===== config.mk =====
export PLATFORM = asap7
export DESIGN_NAME = multi_channel_debouncer
export DESIGN_NICKNAME = d
export VERILOG_FILES = /design/src/rtl/multi_channel_debouncer_pkg.sv /design/src/rtl/multi_channel_debouncer_channel.sv /design/src/rtl/multi_channel_debouncer.sv
export SDC_FILE = /design/constraint.sdc
export NUM_CORES = 1
export LEC_CHECK = 0
export ABC_AREA = 0
export BUFFER_PORTS_ARGS = -buffer_cell BUFx2_ASAP7_75t_R
export CAP_MARGIN = 20
export CORE_MARGIN = 1.5
export CORE_UTILIZATION = 40
export CORNER = BC
export DETAILED_ROUTE_END_ITERATION = 10
export HOLD_SLACK_MARGIN = 15.0
export PLACE_DENSITY = 0.59
export SLEW_MARGIN = 5
export SYNTH_ARGS = -nofsm -noshare
export SYNTH_HDL_FRONTEND = slang
export SYNTH_SLANG_ARGS = --single-unit

===== constraint.sdc =====
# times in ps, capacitances in fF
create_clock -name clk -period 290 [get_ports clk]
set_input_delay 72.5 -clock clk [delete_from_list [all_inputs] [get_ports clk]]
set_output_delay 72.5 -clock clk [all_outputs]
set_load 5 [all_outputs]

===== src/rtl/multi_channel_debouncer_pkg.sv =====
// Shared types and helpers for the push-button debouncer family.
// State encodings are fixed so other button logic can decode them directly.
package multi_channel_debouncer_pkg;

   typedef enum logic [1:0] {
      ST_IDLE      = 2'b00,
      ST_PRESS_CHK = 2'b01,
      ST_HELD      = 2'b10,
      ST_REL_CHK   = 2'b11
   } deb_state_e;

   typedef struct packed {
      logic level;
      logic press;
      logic rel;
      logic long_p;
      logic rpt;
   } deb_out_t;

   // Bits needed to hold any value in 0..max_val (never less than one).
   function automatic int cnt_width(input int max_val);
      return (max_val <= 1) ? 1 : $clog2(max_val + 1);
   endfunction

endpackage


===== src/rtl/multi_channel_debouncer_channel.sv =====
// One button channel: 2-flop synchroniser, qualification FSM, stability and
// hold counters, with every output registered.
module multi_channel_debouncer_channel
   import multi_channel_debouncer_pkg::*;
#(
   parameter int STABLE_SAMPLES = 3,
   parameter int HOLD_SAMPLES   = 100,
   parameter int REPEAT_SAMPLES = 20,
   parameter int REPEAT_EN      = 1,
   parameter int ACTIVE_LOW     = 0
) (
   input  logic clk,
   input  logic reset,
   input  logic tick,
   input  logic btn_raw,
   output logic level,
   output logic press_pulse,
   output logic release_pulse,
   output logic long_pulse,
   output logic repeat_pulse
);

   localparam int STAB_W = cnt_width(STABLE_SAMPLES);
   localparam int HOLD_W = cnt_width(HOLD_SAMPLES + REPEAT_SAMPLES);
   localparam logic [STAB_W-1:0] STAB_DONE = STAB_W'(STABLE_SAMPLES);
   localparam logic [HOLD_W-1:0] HOLD_LONG = HOLD_W'(HOLD_SAMPLES);
   localparam logic [HOLD_W-1:0] HOLD_RPT  = HOLD_W'(HOLD_SAMPLES + REPEAT_SAMPLES);

   logic              sync1_q, sync1_d;
   logic              sync2_q;
   logic              s;
   deb_state_e        state_q, state_d;
   logic [STAB_W-1:0] stab_q, stab_d, stab_inc;
   logic [HOLD_W-1:0] hold_q, hold_d, hold_inc;
   deb_out_t          out_q, out_d;

   assign s = sync2_q;

   always_comb begin
      sync1_d  = (ACTIVE_LOW != 0) ? ~btn_raw : btn_raw;
      state_d  = state_q;
      stab_d   = stab_q;
      hold_d   = hold_q;
      stab_inc = stab_q + 1'b1;
      hold_inc = hold_q + 1'b1;
      out_d       = '0;
      out_d.level = out_q.level;

      // A changed input always beats a coincident tick: the bounce path is tested first.
      unique case (state_q)
         ST_IDLE: begin
            if (s) begin
               state_d = ST_PRESS_CHK;
               stab_d  = '0;
            end
         end
         ST_PRESS_CHK: begin
            if (!s) begin
               state_d = ST_IDLE;
            end else if (tick) begin
               if (stab_inc == STAB_DONE) begin
                  state_d     = ST_HELD;
                  out_d.level = 1'b1;
                  out_d.press = 1'b1;
                  hold_d      = '0;
               end else begin
                  stab_d = stab_inc;
               end
            end
         end
         ST_HELD: begin
            if (!s) begin
               state_d = ST_REL_CHK;
               stab_d  = '0;
            end else if (tick) begin
               if (hold_inc == HOLD_LONG) begin
                  out_d.long_p = 1'b1;
               end
               if (REPEAT_EN != 0) begin
                  // Reload to HOLD_LONG so repeats run forever without re-firing long.
                  if (hold_inc == HOLD_RPT) begin
                     out_d.rpt = 1'b1;
                     hold_d    = HOLD_LONG;
                  end else begin
                     hold_d = hold_inc;
                  end
               end else if (hold_q != HOLD_LONG) begin
                  hold_d = hold_inc;
               end
            end
         end
         ST_REL_CHK: begin
            if (s) begin
               state_d = ST_HELD;
            end else if (tick) begin
               if (stab_inc == STAB_DONE) begin
                  state_d     = ST_IDLE;
                  out_d.level = 1'b0;
                  out_d.rel   = 1'b1;
                  hold_d      = '0;
               end else begin
                  stab_d = stab_inc;
               end
            end
         end
         default: begin
            state_d = ST_IDLE;
         end
      endcase
   end

   always_ff @(posedge clk or negedge reset) begin
      if (!reset) begin
         sync1_q <= 1'b0;
         sync2_q <= 1'b0;
         state_q <= ST_IDLE;
         stab_q  <= '0;
         hold_q  <= '0;
         out_q   <= '0;
      end else begin
         sync1_q <= sync1_d;
         sync2_q <= sync1_q;
         state_q <= state_d;
         stab_q  <= stab_d;
         hold_q  <= hold_d;
         out_q   <= out_d;
      end
   end

   assign level         = out_q.level;
   assign press_pulse   = out_q.press;
   assign release_pulse = out_q.rel;
   assign long_pulse    = out_q.long_p;
   assign repeat_pulse  = out_q.rpt;

endmodule


===== src/rtl/multi_channel_debouncer.sv =====
// N-channel push-button debouncer: one shared sample-tick prescaler feeding
// an independent qualification channel per button.
module multi_channel_debouncer
   import multi_channel_debouncer_pkg::*;
#(
   parameter int N_CH           = 4,
   parameter int SAMPLE_CYCLES  = 500000,
   parameter int STABLE_SAMPLES = 3,
   parameter int HOLD_SAMPLES   = 100,
   parameter int REPEAT_SAMPLES = 20,
   parameter int REPEAT_EN      = 1,
   parameter int ACTIVE_LOW     = 0
) (
   input  logic            clk,
   input  logic            reset,
   input  logic [N_CH-1:0] btn_raw,
   output logic [N_CH-1:0] level,
   output logic [N_CH-1:0] press_pulse,
   output logic [N_CH-1:0] release_pulse,
   output logic [N_CH-1:0] long_pulse,
   output logic [N_CH-1:0] repeat_pulse
);

   localparam int PRE_W = cnt_width(SAMPLE_CYCLES - 1);
   localparam logic [PRE_W-1:0] PRE_LAST = PRE_W'(SAMPLE_CYCLES - 1);

   logic [PRE_W-1:0] pre_q, pre_d;
   logic             tick;

   always_comb begin
      tick  = (pre_q == PRE_LAST);
      pre_d = tick ? '0 : pre_q + 1'b1;
   end

   always_ff @(posedge clk or negedge reset) begin
      if (!reset) begin
         pre_q <= '0;
      end else begin
         pre_q <= pre_d;
      end
   end

   for (genvar gi = 0; gi < N_CH; gi++) begin : g_ch
      multi_channel_debouncer_channel #(
         .STABLE_SAMPLES (STABLE_SAMPLES),
         .HOLD_SAMPLES   (HOLD_SAMPLES),
         .REPEAT_SAMPLES (REPEAT_SAMPLES),
         .REPEAT_EN      (REPEAT_EN),
         .ACTIVE_LOW     (ACTIVE_LOW)
      ) u_ch (
         .clk           (clk),
         .reset         (reset),
         .tick          (tick),
         .btn_raw       (btn_raw[gi]),
         .level         (level[gi]),
         .press_pulse   (press_pulse[gi]),
         .release_pulse (release_pulse[gi]),
         .long_pulse    (long_pulse[gi]),
         .repeat_pulse  (repeat_pulse[gi])
      );
   end

endmodule


==> results of run 1 <==
[layout make-up]
type                       instances  share of cell area (%)
timing repair buffer              35                   3.562
clock buffer                      15                   1.846
tie                               91                   5.039
multi-input combinational        283                   38.00
tap                               96                   3.544
inverter                          76                   4.208
clock inverter                     1                  0.1292
sequential                        91                   43.67
[cells in the mapped netlist, drive strengths merged, types with 8 or more instances]
cell / number
OA21: 22
XOR2: 14
INV: 76
AND5: 9
BUF: 38
NAND2: 8
DFFASRHQN: 91
AND3: 18
NOR2: 32
AO21: 16
OR4: 16
OR5: 13
OR3: 39
OR2: 11
OAI21: 17
AND2: 19
[stage by stage]
step | instance area (um^2) | util (%)
after floorplan | 74.94 | -
after global placement | 77.43 | 44.98
after detailed placement | 77.43 | 44.98
after CTS | 78.99 | 45.88
after global routing | 78.99 | 45.88
final | 78.99 | 45.88
[cells by family after synthesis]
group                     count (synthesis)  synth area share, %
xor gates and xnor gates                 20                4.517
and+or+nand+nor                         176                23.51
DFF                                      91                48.58
other                                     1              0.06160
AOI/OAI and AO/OA                        87                14.25
buffers and inverters                   114                9.076
[sequential cells by signal (all words and copies together) (netlist names)]
register / cells
g_ch.u_ch.sync1_q: 4
g_ch.u_ch.s: 4
g_ch.u_ch.state_q: 8
g_ch.u_ch.hold_q: 28
g_ch.u_ch.level: 4
pre_q: 19
g_ch.u_ch.release_pulse: 4
g_ch.u_ch.long_pulse: 4
g_ch.u_ch.press_pulse: 4
g_ch.u_ch.stab_q: 8
g_ch.u_ch.repeat_pulse: 4
[per-layer routing]
layer	global-route usage [%]	vias to the layer above	share of wire, %
M3	11.33	175	52
M6	0	0	0
M5	1.695	0	1.9
M4	1.402	28	6.0
M7	0	-	0
M2	12.79	2680	40
M1	-	1760	-
[power by group through the flow]
stage               registers, W  logic (W)  clock network (W)
floorplan               0.000288  0.0000231                  0
global placement        0.000290  0.0000342                  0
detailed placement      0.000290  0.0000344                  0
CTS                     0.000281  0.0000345           0.000276
global route            0.000281  0.0000374           0.000287
finish                  0.000281  0.0000345           0.000267
[worst max path at each step]
stage | depth (start not counted) | to | start
6_report | 7 | g_ch[1].u_ch.level | pre_q[15]
3_5_place_dp | 7 | g_ch[1].u_ch.level | pre_q[15]
5_1_grt | 7 | g_ch[1].u_ch.level | pre_q[15]
3_3_place_gp | 7 | g_ch[1].u_ch.level | pre_q[15]
2_1_floorplan | 7 | g_ch[0].u_ch.hold_q[5] | pre_q[15]
4_1_cts | 7 | g_ch[1].u_ch.level | pre_q[15]
==> impl_results.md, run 1 <==
- Crit-path cells: OR2x2 > OR5x1 > BUFx3 > OR3x1 > BUFx3 > OR4x1 > OA211x2
- Final net count: 593
- Power Total: 0.0005827 W
- VDD IR max: 2.832 mV
- Die Y: 16.32 um
- Seq. cell area: 34.50 um^2
- TritonRoute pass-1 iters: 4
- Period utilization: 89.81%
- Switching Fraction: 31.64%
- Area leader, netlist: DFFASRHQNx1
- Vias: 4,643
- CTS hold repair buffers: 0
- Post-CTS setup repair buffer count: 0
- Syn Area/Cell: 0.1452 um^2
- Critical path's most frequent cell: BUFx3
- Relative slew slack: 73.08%
- CP delay by family, top: simple AND/OR/NAND/NOR gates
- CP Buf/Inv Count: 2
- Gate count of the mapped netlist: 489
- Post-CTS resize count: 0
- Final GP Congestion: 0.5375
- Die ar.: 266.4 um^2
- M4 Wirelength: 71 um
- FF-to-FF End: g_ch[1].u_ch.level
- Hold depth: 1
- Antenna cells: 0
- Unrepaired setup endpoints after global routing: no
- Drt via density: 6.749
- CTS buffer count: 9
- Clock latency on the worst-skew pair: 48 ps
- Pint: 0.0003983 W
- First-pass GRT wire length: 1985 um
- Share of cells above drive strength 1: 23.48%
- PwrDens: 7377 nW/um^2
- Reg2reg start: pre_q[15]
- Most frequent cells in the layout: DFFASRHQNx1, TIEHIx1, INVx1, OR3x1, NOR2x1
- Clock-pin slew on the worst setup and hold paths: 20 ps
- DP Cell Count: 672
- Largest net degree at the start of global routing: 47
- Max-cap violations: 0
- Seq pwr share: 48.2%
- Fin. max-slew vios: 0
- Predominant post-synthesis flop cell: DFFASRHQNx1
- 1st-iter DRT viols: 111
- Die width: 16.32 um
- CP Launch Type: flop
- Routed Antenna Nets: 0
- Fill count: 904
- Crit end category: flop
- FMAX: 3840 MHz
- Lkg Pwr: 36.27 nW
- Area growth syn-to-layout: 11.25%
- Vias in the first global route: 4,300
- H-tree levels: 3
- GRT Total Usage: 5.591%
- Req. time, crit path: 334 ps
- Gate power share: 5.9%
- Setup violators final: 0
- Worst Hold End: g_ch[2].u_ch.sync1_q
- Area contributors post-synth: DFFASRHQNx1, OR3x1, INVx1, NOR2x1, OA21x2
- FFs w/ async S/R, synth: 100.0%
- Delay of the slowest critical-path stage: 51 ps
- Multi-input logic area: 30.02 um^2
- Final HPWL DP: 861.2 um
- Post-Syn Area: 71.01 um^2
- CP max-delay cell: DFFASRHQNx1
- Crit path DAT: 305 ps
- Root Driver: BUFx4
- Clk sinks: 91
- Cells on worst reg2reg path: 7
- Placeable Area: 172.2 um^2
- Starting Density: 41.24%
- Layout Cells excl Fill: 688
- Outcome: finished clean
- R2R setup slack: 30 ps
- Routed wl M3: 611 um
- YS warnings: 1
- Top-area cell type share of the netlist area: 48.58%
- Wl on M2: 477 um
- Register area share after synthesis: 48.58%
- CP max FO: 20
- CP Class: reg -> reg
- WL/cell: 1.719 um
- HP Start: btn_raw[2]
- Worst slack at placement: 32.96 ps
- Worst setup margin: 29.56 ps
- TNS Setup: 0 ps
- Worst-Margin Slew: 86.13 ps
- NetSw: 0.0001843 W
- Synth unique cells: 37
- Grt total ovfl: 0
- Hold Slack: 20.35 ps
- Remaining routing DRC violations: 0
- Final Hold Violating Endpoints: 0
- Clock Path Buffers: 2
- Clock power share: 45.9%
- Port Buf Inserts: 25
- Final worst path period need: 260.4 ps
- Worst Hold Class: in -> reg
- Routed wire length: 1183 um
- TritonCTS clock tree: done
- Seq cells post-synth: 91
- Row count: 48
- Total I/O pin count: 26
- Clock Skews: 3.542 ps
Note: power is estimated with default switching activity, not from simulation.
==> run 2, diff against run 1 <==
Clock period 290 ps to 280 ps, I/O delays scaled along.
==> run 2 against run 1 <==
Compared with the run above: non-clock buffer count rose by 3; highest routed layer unchanged; critical endpoint unchanged; final area up 0.46%; sequential power up 4%; total power is 8.0% higher; via count is 0.80% lower; clock skew increased by 0.13 ps.
==> impl_results.md, run 2 (synthesis gave the netlist of run 1 again) <==
- Die Y: 16.32 um (unchanged)
- TNS Setup: 0 ps (unchanged)
- Port Buf Inserts: 25 (unchanged)
- PwrDens: 7933 nW/um^2 (+7.5%)
- Period utilization: 90.74% (+0.93 points)
- Starting Density: 41.24% (unchanged)
- Relative slew slack: 62.84% (-10 points)
- Routed wire length: 1189 um (+0.51%)
- Largest regs: g_ch.u_ch.hold_q (28), pre_q (19)
- Crit path DAT: 298 ps (-7 ps)
- Max-cap violations: 0 (unchanged)
- First-pass GRT wire length: 1961 um (-1.2%)
- Final GP Congestion: 0.5569 (+3.6%)
- FMAX: 3936 MHz (+2.5%)
- Setup violators final: 0 (unchanged)
- CTS buffer count: 9 (unchanged)
- Final HPWL DP: 857.2 um (-0.46%)
- M4 Wirelength: 73 um (+2.8%)
- Outcome: finished clean
- Final worst path period need: 254.1 ps (-6.379 ps)
- DP Cell Count: 671 (-0.15%)
- TritonCTS clock tree: done
- Wl on M2: 499 um (+4.6%)
- Drt via density: 6.675 (-1.1%)
- Final Hold Violating Endpoints: 0 (unchanged)
- Grt total ovfl: 0 (unchanged)
- Worst Hold Class: reg -> reg
- GRT Total Usage: 5.551% (-0.039 points)
- Post-CTS resize count: 0 (unchanged)
- Fill count: 885 (-2.1%)
- Vias: 4,606 (-0.80%)
- Routed wl M3: 593 um (-2.9%)
- Share of cells above drive strength 1: 23.74% (+0.26 points)
- CP max FO: 15 (-25%)
- Vias in the first global route: 4,195 (-2.4%)
- Remaining routing DRC violations: 0 (unchanged)
- Routed Antenna Nets: 0 (unchanged)
- Clock Skews: 3.667 ps (+0.1253 ps)
- Clock latency on the worst-skew pair: 49 ps (about the same)
- Die width: 16.32 um (unchanged)
- Final core occ: 46.10% (+0.21 points)
- CP Class: reg -> reg
- Final net count: 596 (+0.51%)
- Clk sinks: 91 (unchanged)
- Layout Cells excl Fill: 690 (+0.29%)
- Clock-pin slew on the worst setup and hold paths: 19 ps (about the same)
- Fin. max-slew vios: 0 (unchanged)
- Root Driver: BUFx4
- Power Total: 0.0006295 W (+8.0%)
- Row count: 48 (unchanged)
- VDD IR max: 2.750 mV (-2.9%)
- Top reg by flops: g_ch.u_ch.hold_q
- Worst-Margin Slew: 118.9 ps (+32.76 ps)
- Clock Path Buffers: 2 (unchanged)
- Lkg Pwr: 36.41 nW (+0.39%)
- Unrepaired setup endpoints after global routing: no
- Most frequent cells in the layout: DFFASRHQNx1, TIEHIx1, INVx1, OR3x1, NOR2x1
- WL/cell: 1.723 um (+0.22%)
- Req. time, crit path: 324 ps (-10 ps)
- Crit end category: flop
- TritonRoute pass-1 iters: 3 (-1)
- Die ar.: 266.4 um^2 (unchanged)
- Antenna cells: 0 (unchanged)
- Placeable Area: 172.2 um^2 (unchanged)
- Hold Slack: 28.52 ps (+8.169 ps)
- H-tree levels: 3 (unchanged)
- Area growth syn-to-layout: 11.77%
- 1st-iter DRT viols: 119 (+7.2%)
- Largest net degree at the start of global routing: 37 (-21%)
- CP Launch Type: flop
- Max reg flops: 28 (unchanged)
- Total I/O pin count: 26 (unchanged)
- Uppermost routed layer: M5
==> run 2: cell types whose count changed in the layout (fill, tap and decap cells not counted) <==
| cell | change |
|---|---|
| BUFx12 | +1 |
| BUFx3 | -1 |
| INVx3 | +1 |
| BUFx2 | +1 |
| INVx5 | -1 |
| BUFx8 | +1 |
==> run 2: metrics by stage <==
stage	worst slack [ps]	cell area [um^2]
after floorplan	59.58	74.94
after global placement	36.45	77.35
after detailed placement	31.38	77.35
after CTS	28.26	79.07
after global routing	21.13	79.36
final	25.94	79.36
==> run 2: area by class of cell <==
cell class,instances,area [um^2],area share [%]
flip-flops and latches,91,34.50,43.47
inverters,76,3.324,4.189
well taps,96,2.799,3.527
multi-input cells,283,30.02,37.83
clock buffers,14,1.648,2.076
repair buffers,38,3.018,3.803
tie cells,91,3.980,5.016
clock inverters,1,0.07290,0.09186
==> run 2: path summary, 6_finish.rpt <==
path | start | end | slack (ps) | cells after the start
hold reg to reg | g_ch[1].u_ch.sync1_q | g_ch[1].u_ch.s | 29 | 1
setup reg to reg | pre_q[15] | g_ch[1].u_ch.level | 26 | 6
setup / recovery | pre_q[15] | g_ch[1].u_ch.level | 26 | 6
max in group asynchronous | reset | g_ch[3].u_ch.level | 177 | 2
hold / removal | g_ch[1].u_ch.sync1_q | g_ch[1].u_ch.s | 29 | 1
min in group asynchronous | reset | g_ch[1].u_ch.hold_q[5] | 37 | 1
==> run 2: metal layers <==
metal	vias to the layer above	global-route usage, %
M7	-	0
M4	28	1.668
M3	217	11.02
M6	0	0
M2	2596	12.93
M5	0	1.466
M1	1765	-
==> run 2: repair_timing <==
item	in CTS	in global routing
hold buffers	0	4
endpoints found under the hold margin	0	4
setup buffers	0	0
==> run 2: where the power goes <==
part           internal [W]  switching, W   total, W  leakage [nW]
registers          0.000286    0.00000460   0.000291          9.37
logic            0.00000902     0.0000285  0.0000375          25.7
clock network      0.000144      0.000157   0.000301          1.35
==> run 2: critical path: stages (launching register included) <==
cell	delay, ps
DFFASRHQNx1	51
OR2x2	23
OR5x1	59
OR3x1	30
BUFx3	23
OR4x1	31
OA211x2	27
==> run 3, diff against run 2 <==
Settings changed: CORE_MARGIN 1.5 to default.
==> run 3 against run 2 <==
Compared with the run above: cell count up 0.29%; clock skew down 0.43 ps; first-iteration DRC count up 17%; combinational power about the same; core utilization down 0.81 points; highest routed layer unchanged.
==> impl_results.md, run 3 (synthesis gave the netlist of run 1 again) <==
- Outcome: finished clean
- Die width: 15.32 um (-6.1%)
- Root Driver: BUFx4
- Clock Path Buffers: 2 (unchanged)
- Switching Fraction: 31.93% (+1.7 points)
- CP max FO: 15 (unchanged)
- Clock Skews: 3.241 ps (-0.4260 ps)
- CP max-delay cell: OR3x1
- TritonCTS clock tree: done
- Most frequent cells in the layout: DFFASRHQNx1, TIEHIx1, INVx1, OR3x1, NOR2x1
- Die ar.: 234.8 um^2 (-12%)
- Period utilization: 91.62% (+0.88 points)
- H-tree levels: 3 (unchanged)
- Final Hold Violating Endpoints: 0 (unchanged)
- Post-CTS setup repair buffer count: 0 (unchanged)
- Worst Hold Class: in -> reg
- TritonRoute pass-1 iters: 3 (unchanged)
- Unrepaired setup endpoints after global routing: no
- Crit-path cells: OR2x2 > OR5x1 > OR3x1 > OA211x2 > AO21x2
- Placeable Area: 175.7 um^2 (+2.1%)
- Req. time, crit path: 328 ps (+4 ps)
- Final GP Congestion: 0.5592 (+0.41%)
- Worst slack at placement: 23.70 ps (-7.684 ps)
- CTS buffer count: 9 (unchanged)
- Worst setup margin: 23.47 ps (-2.469 ps)
- Crit end category: flop
- Row count: 49 (+2.1%)
- NetSw: 0.0002090 W (+9.8%)
- Grt total ovfl: 0 (unchanged)
- Antenna cells: 0 (unchanged)
- CP delay by family, top: simple AND/OR/NAND/NOR gates
- Final HPWL DP: 851.4 um (-0.68%)
- Routed Antenna Nets: 0 (unchanged)
- Relative slew slack: 62.26% (-0.58 points)
- Max-cap violations: 0 (unchanged)
- Share of cells above drive strength 1: 23.74% (unchanged)
- WL/cell: 1.727 um (+0.21%)
- Final worst path period need: 256.5 ps (+2.469 ps)
- Crit path DAT: 304 ps (+6 ps)
- TNS Setup: 0 ps (unchanged)
- DP Cell Count: 672 (+0.15%)
- Routed wl M3: 598 um (+0.84%)
- Max reg flops: 28 (unchanged)
- Setup violators final: 0 (unchanged)
- Delay of the slowest critical-path stage: 59 ps (about the same)
- Remaining routing DRC violations: 0 (unchanged)
- Pint: 0.0004455 W (+1.5%)
- CP Launch Type: flop
- Port Buf Inserts: 25 (unchanged)
- CP Buf/Inv Count: 0 (-1)
- Area growth syn-to-layout: 12.09%
- Clock-pin slew on the worst setup and hold paths: 21 ps (+2 ps)
- Die Y: 15.32 um (-6.1%)
- CP Class: reg -> reg
- Largest regs: g_ch.u_ch.hold_q (28), pre_q (19)
- M4 Wirelength: 70 um (-4.1%)
- Hold Slack: 29.19 ps (+0.6701 ps)
- Lkg Pwr: 36.63 nW (+0.60%)
- PwrDens: 8224 nW/um^2 (+3.7%)
- Layout Cells excl Fill: 692 (+0.29%)
- FMAX: 3898 MHz (-0.96%)
- Total I/O pin count: 26 (unchanged)
- VDD IR max: 2.316 mV (-16%)
- GRT Total Usage: 6.716% (+1.2 points)
- R2R setup slack: 23 ps (-2 ps)
- Worst-Margin Slew: 120.8 ps (+1.864 ps)
- Drt via density: 6.715 (+0.60%)
- Seq pwr share: 44.4% (-1.8 points)
- Clock power share: 49.9% (+2.1 points)
- Clk sinks: 91 (unchanged)
- Top reg by flops: g_ch.u_ch.hold_q
- Largest net degree at the start of global routing: 33 (-11%)
- Gate power share: 5.7% (-0.3 points)
- Starting Density: 40.40% (-0.84 points)
- Vias: 4,647 (+0.89%)
- Vias in the first global route: 4,406 (+5.0%)
- Fin. max-slew vios: 0 (unchanged)
- Routed wire length: 1195 um (+0.50%)
- First-pass GRT wire length: 2043 um (+4.2%)
- Wl on M2: 497 um (-0.40%)
- Clock latency on the worst-skew pair: 49 ps (about the same)
- 1st-iter DRT viols: 139 (+17%)
- Final net count: 595 (-0.17%)
run 3: cell count changes in the layout (fill, tap and decap cells not counted), sizes merged:
cell	previous run	this run
INV	77	80
BUF	52	49
run 3: worst paths after layout:
path / cells past startpoint / end / from
worst max-delay path: 5 / pre_q[18] / pre_q[15]
worst min-delay path: 2 / g_ch[0].u_ch.sync1_q / btn_raw[0]
worst max register to register: 5 / pre_q[18] / pre_q[15]
worst min register to register: 1 / g_ch[1].u_ch.s / g_ch[1].u_ch.sync1_q
max in group asynchronous: 2 / g_ch[2].u_ch.hold_q[2] / reset
min in group asynchronous: 1 / g_ch[1].u_ch.repeat_pulse / reset
run 3: cell type report:
type / instances / area, um^2
fill: 916 / 96.16
sequential: 91 / 34.50
multi-input combinational: 283 / 30.02
tie: 91 / 3.980
inverter: 76 / 3.324
timing repair buffer: 37 / 2.989
tap: 98 / 2.858
clock buffer: 12 / 1.560
clock inverter: 4 / 0.3645
run 3: layer usage:
metal  track usage (%)  vias up  part of all wire (%)
M1                   -     1764                     -
M3               13.22      192                    50
M6                   0        0                     0
M7                   0        -                     0
M2               15.89     2660                    42
M4               1.677       31                   5.9
M5               2.153        0                   2.3
run 3: timing repair:
| item | CTS | global route |
|---|---|---|
| hold buffers | 2 | 2 |
| resized for setup | 0 | 0 |
| endpoints found under the hold margin | 2 | 2 |
| endpoints found under the setup margin | 0 | 0 |
run 3: power groups by stage:
stage	Combinational, W	Clock (W)	Sequential [W]
floorplan	0.0000239	0	0.000298
global placement	0.0000358	0	0.000300
detailed placement	0.0000360	0	0.000300
CTS	0.0000367	0.000333	0.000291
global route	0.0000407	0.000347	0.000291
finish	0.0000375	0.000326	0.000291
run 3: metrics by stage:
| stage | power (W) | instance area, um^2 | util, % |
|---|---|---|---|
| after floorplan | 0.0003222 | 74.94 | - |
| after global placement | 0.0003359 | 77.38 | 44.03 |
| after detailed placement | 0.0003361 | 77.38 | 44.03 |
| after CTS | 0.0006600 | 79.45 | 45.20 |
| after global routing | 0.0006782 | 79.59 | 45.29 |
| final | 0.0006546 | 79.59 | 45.29 |
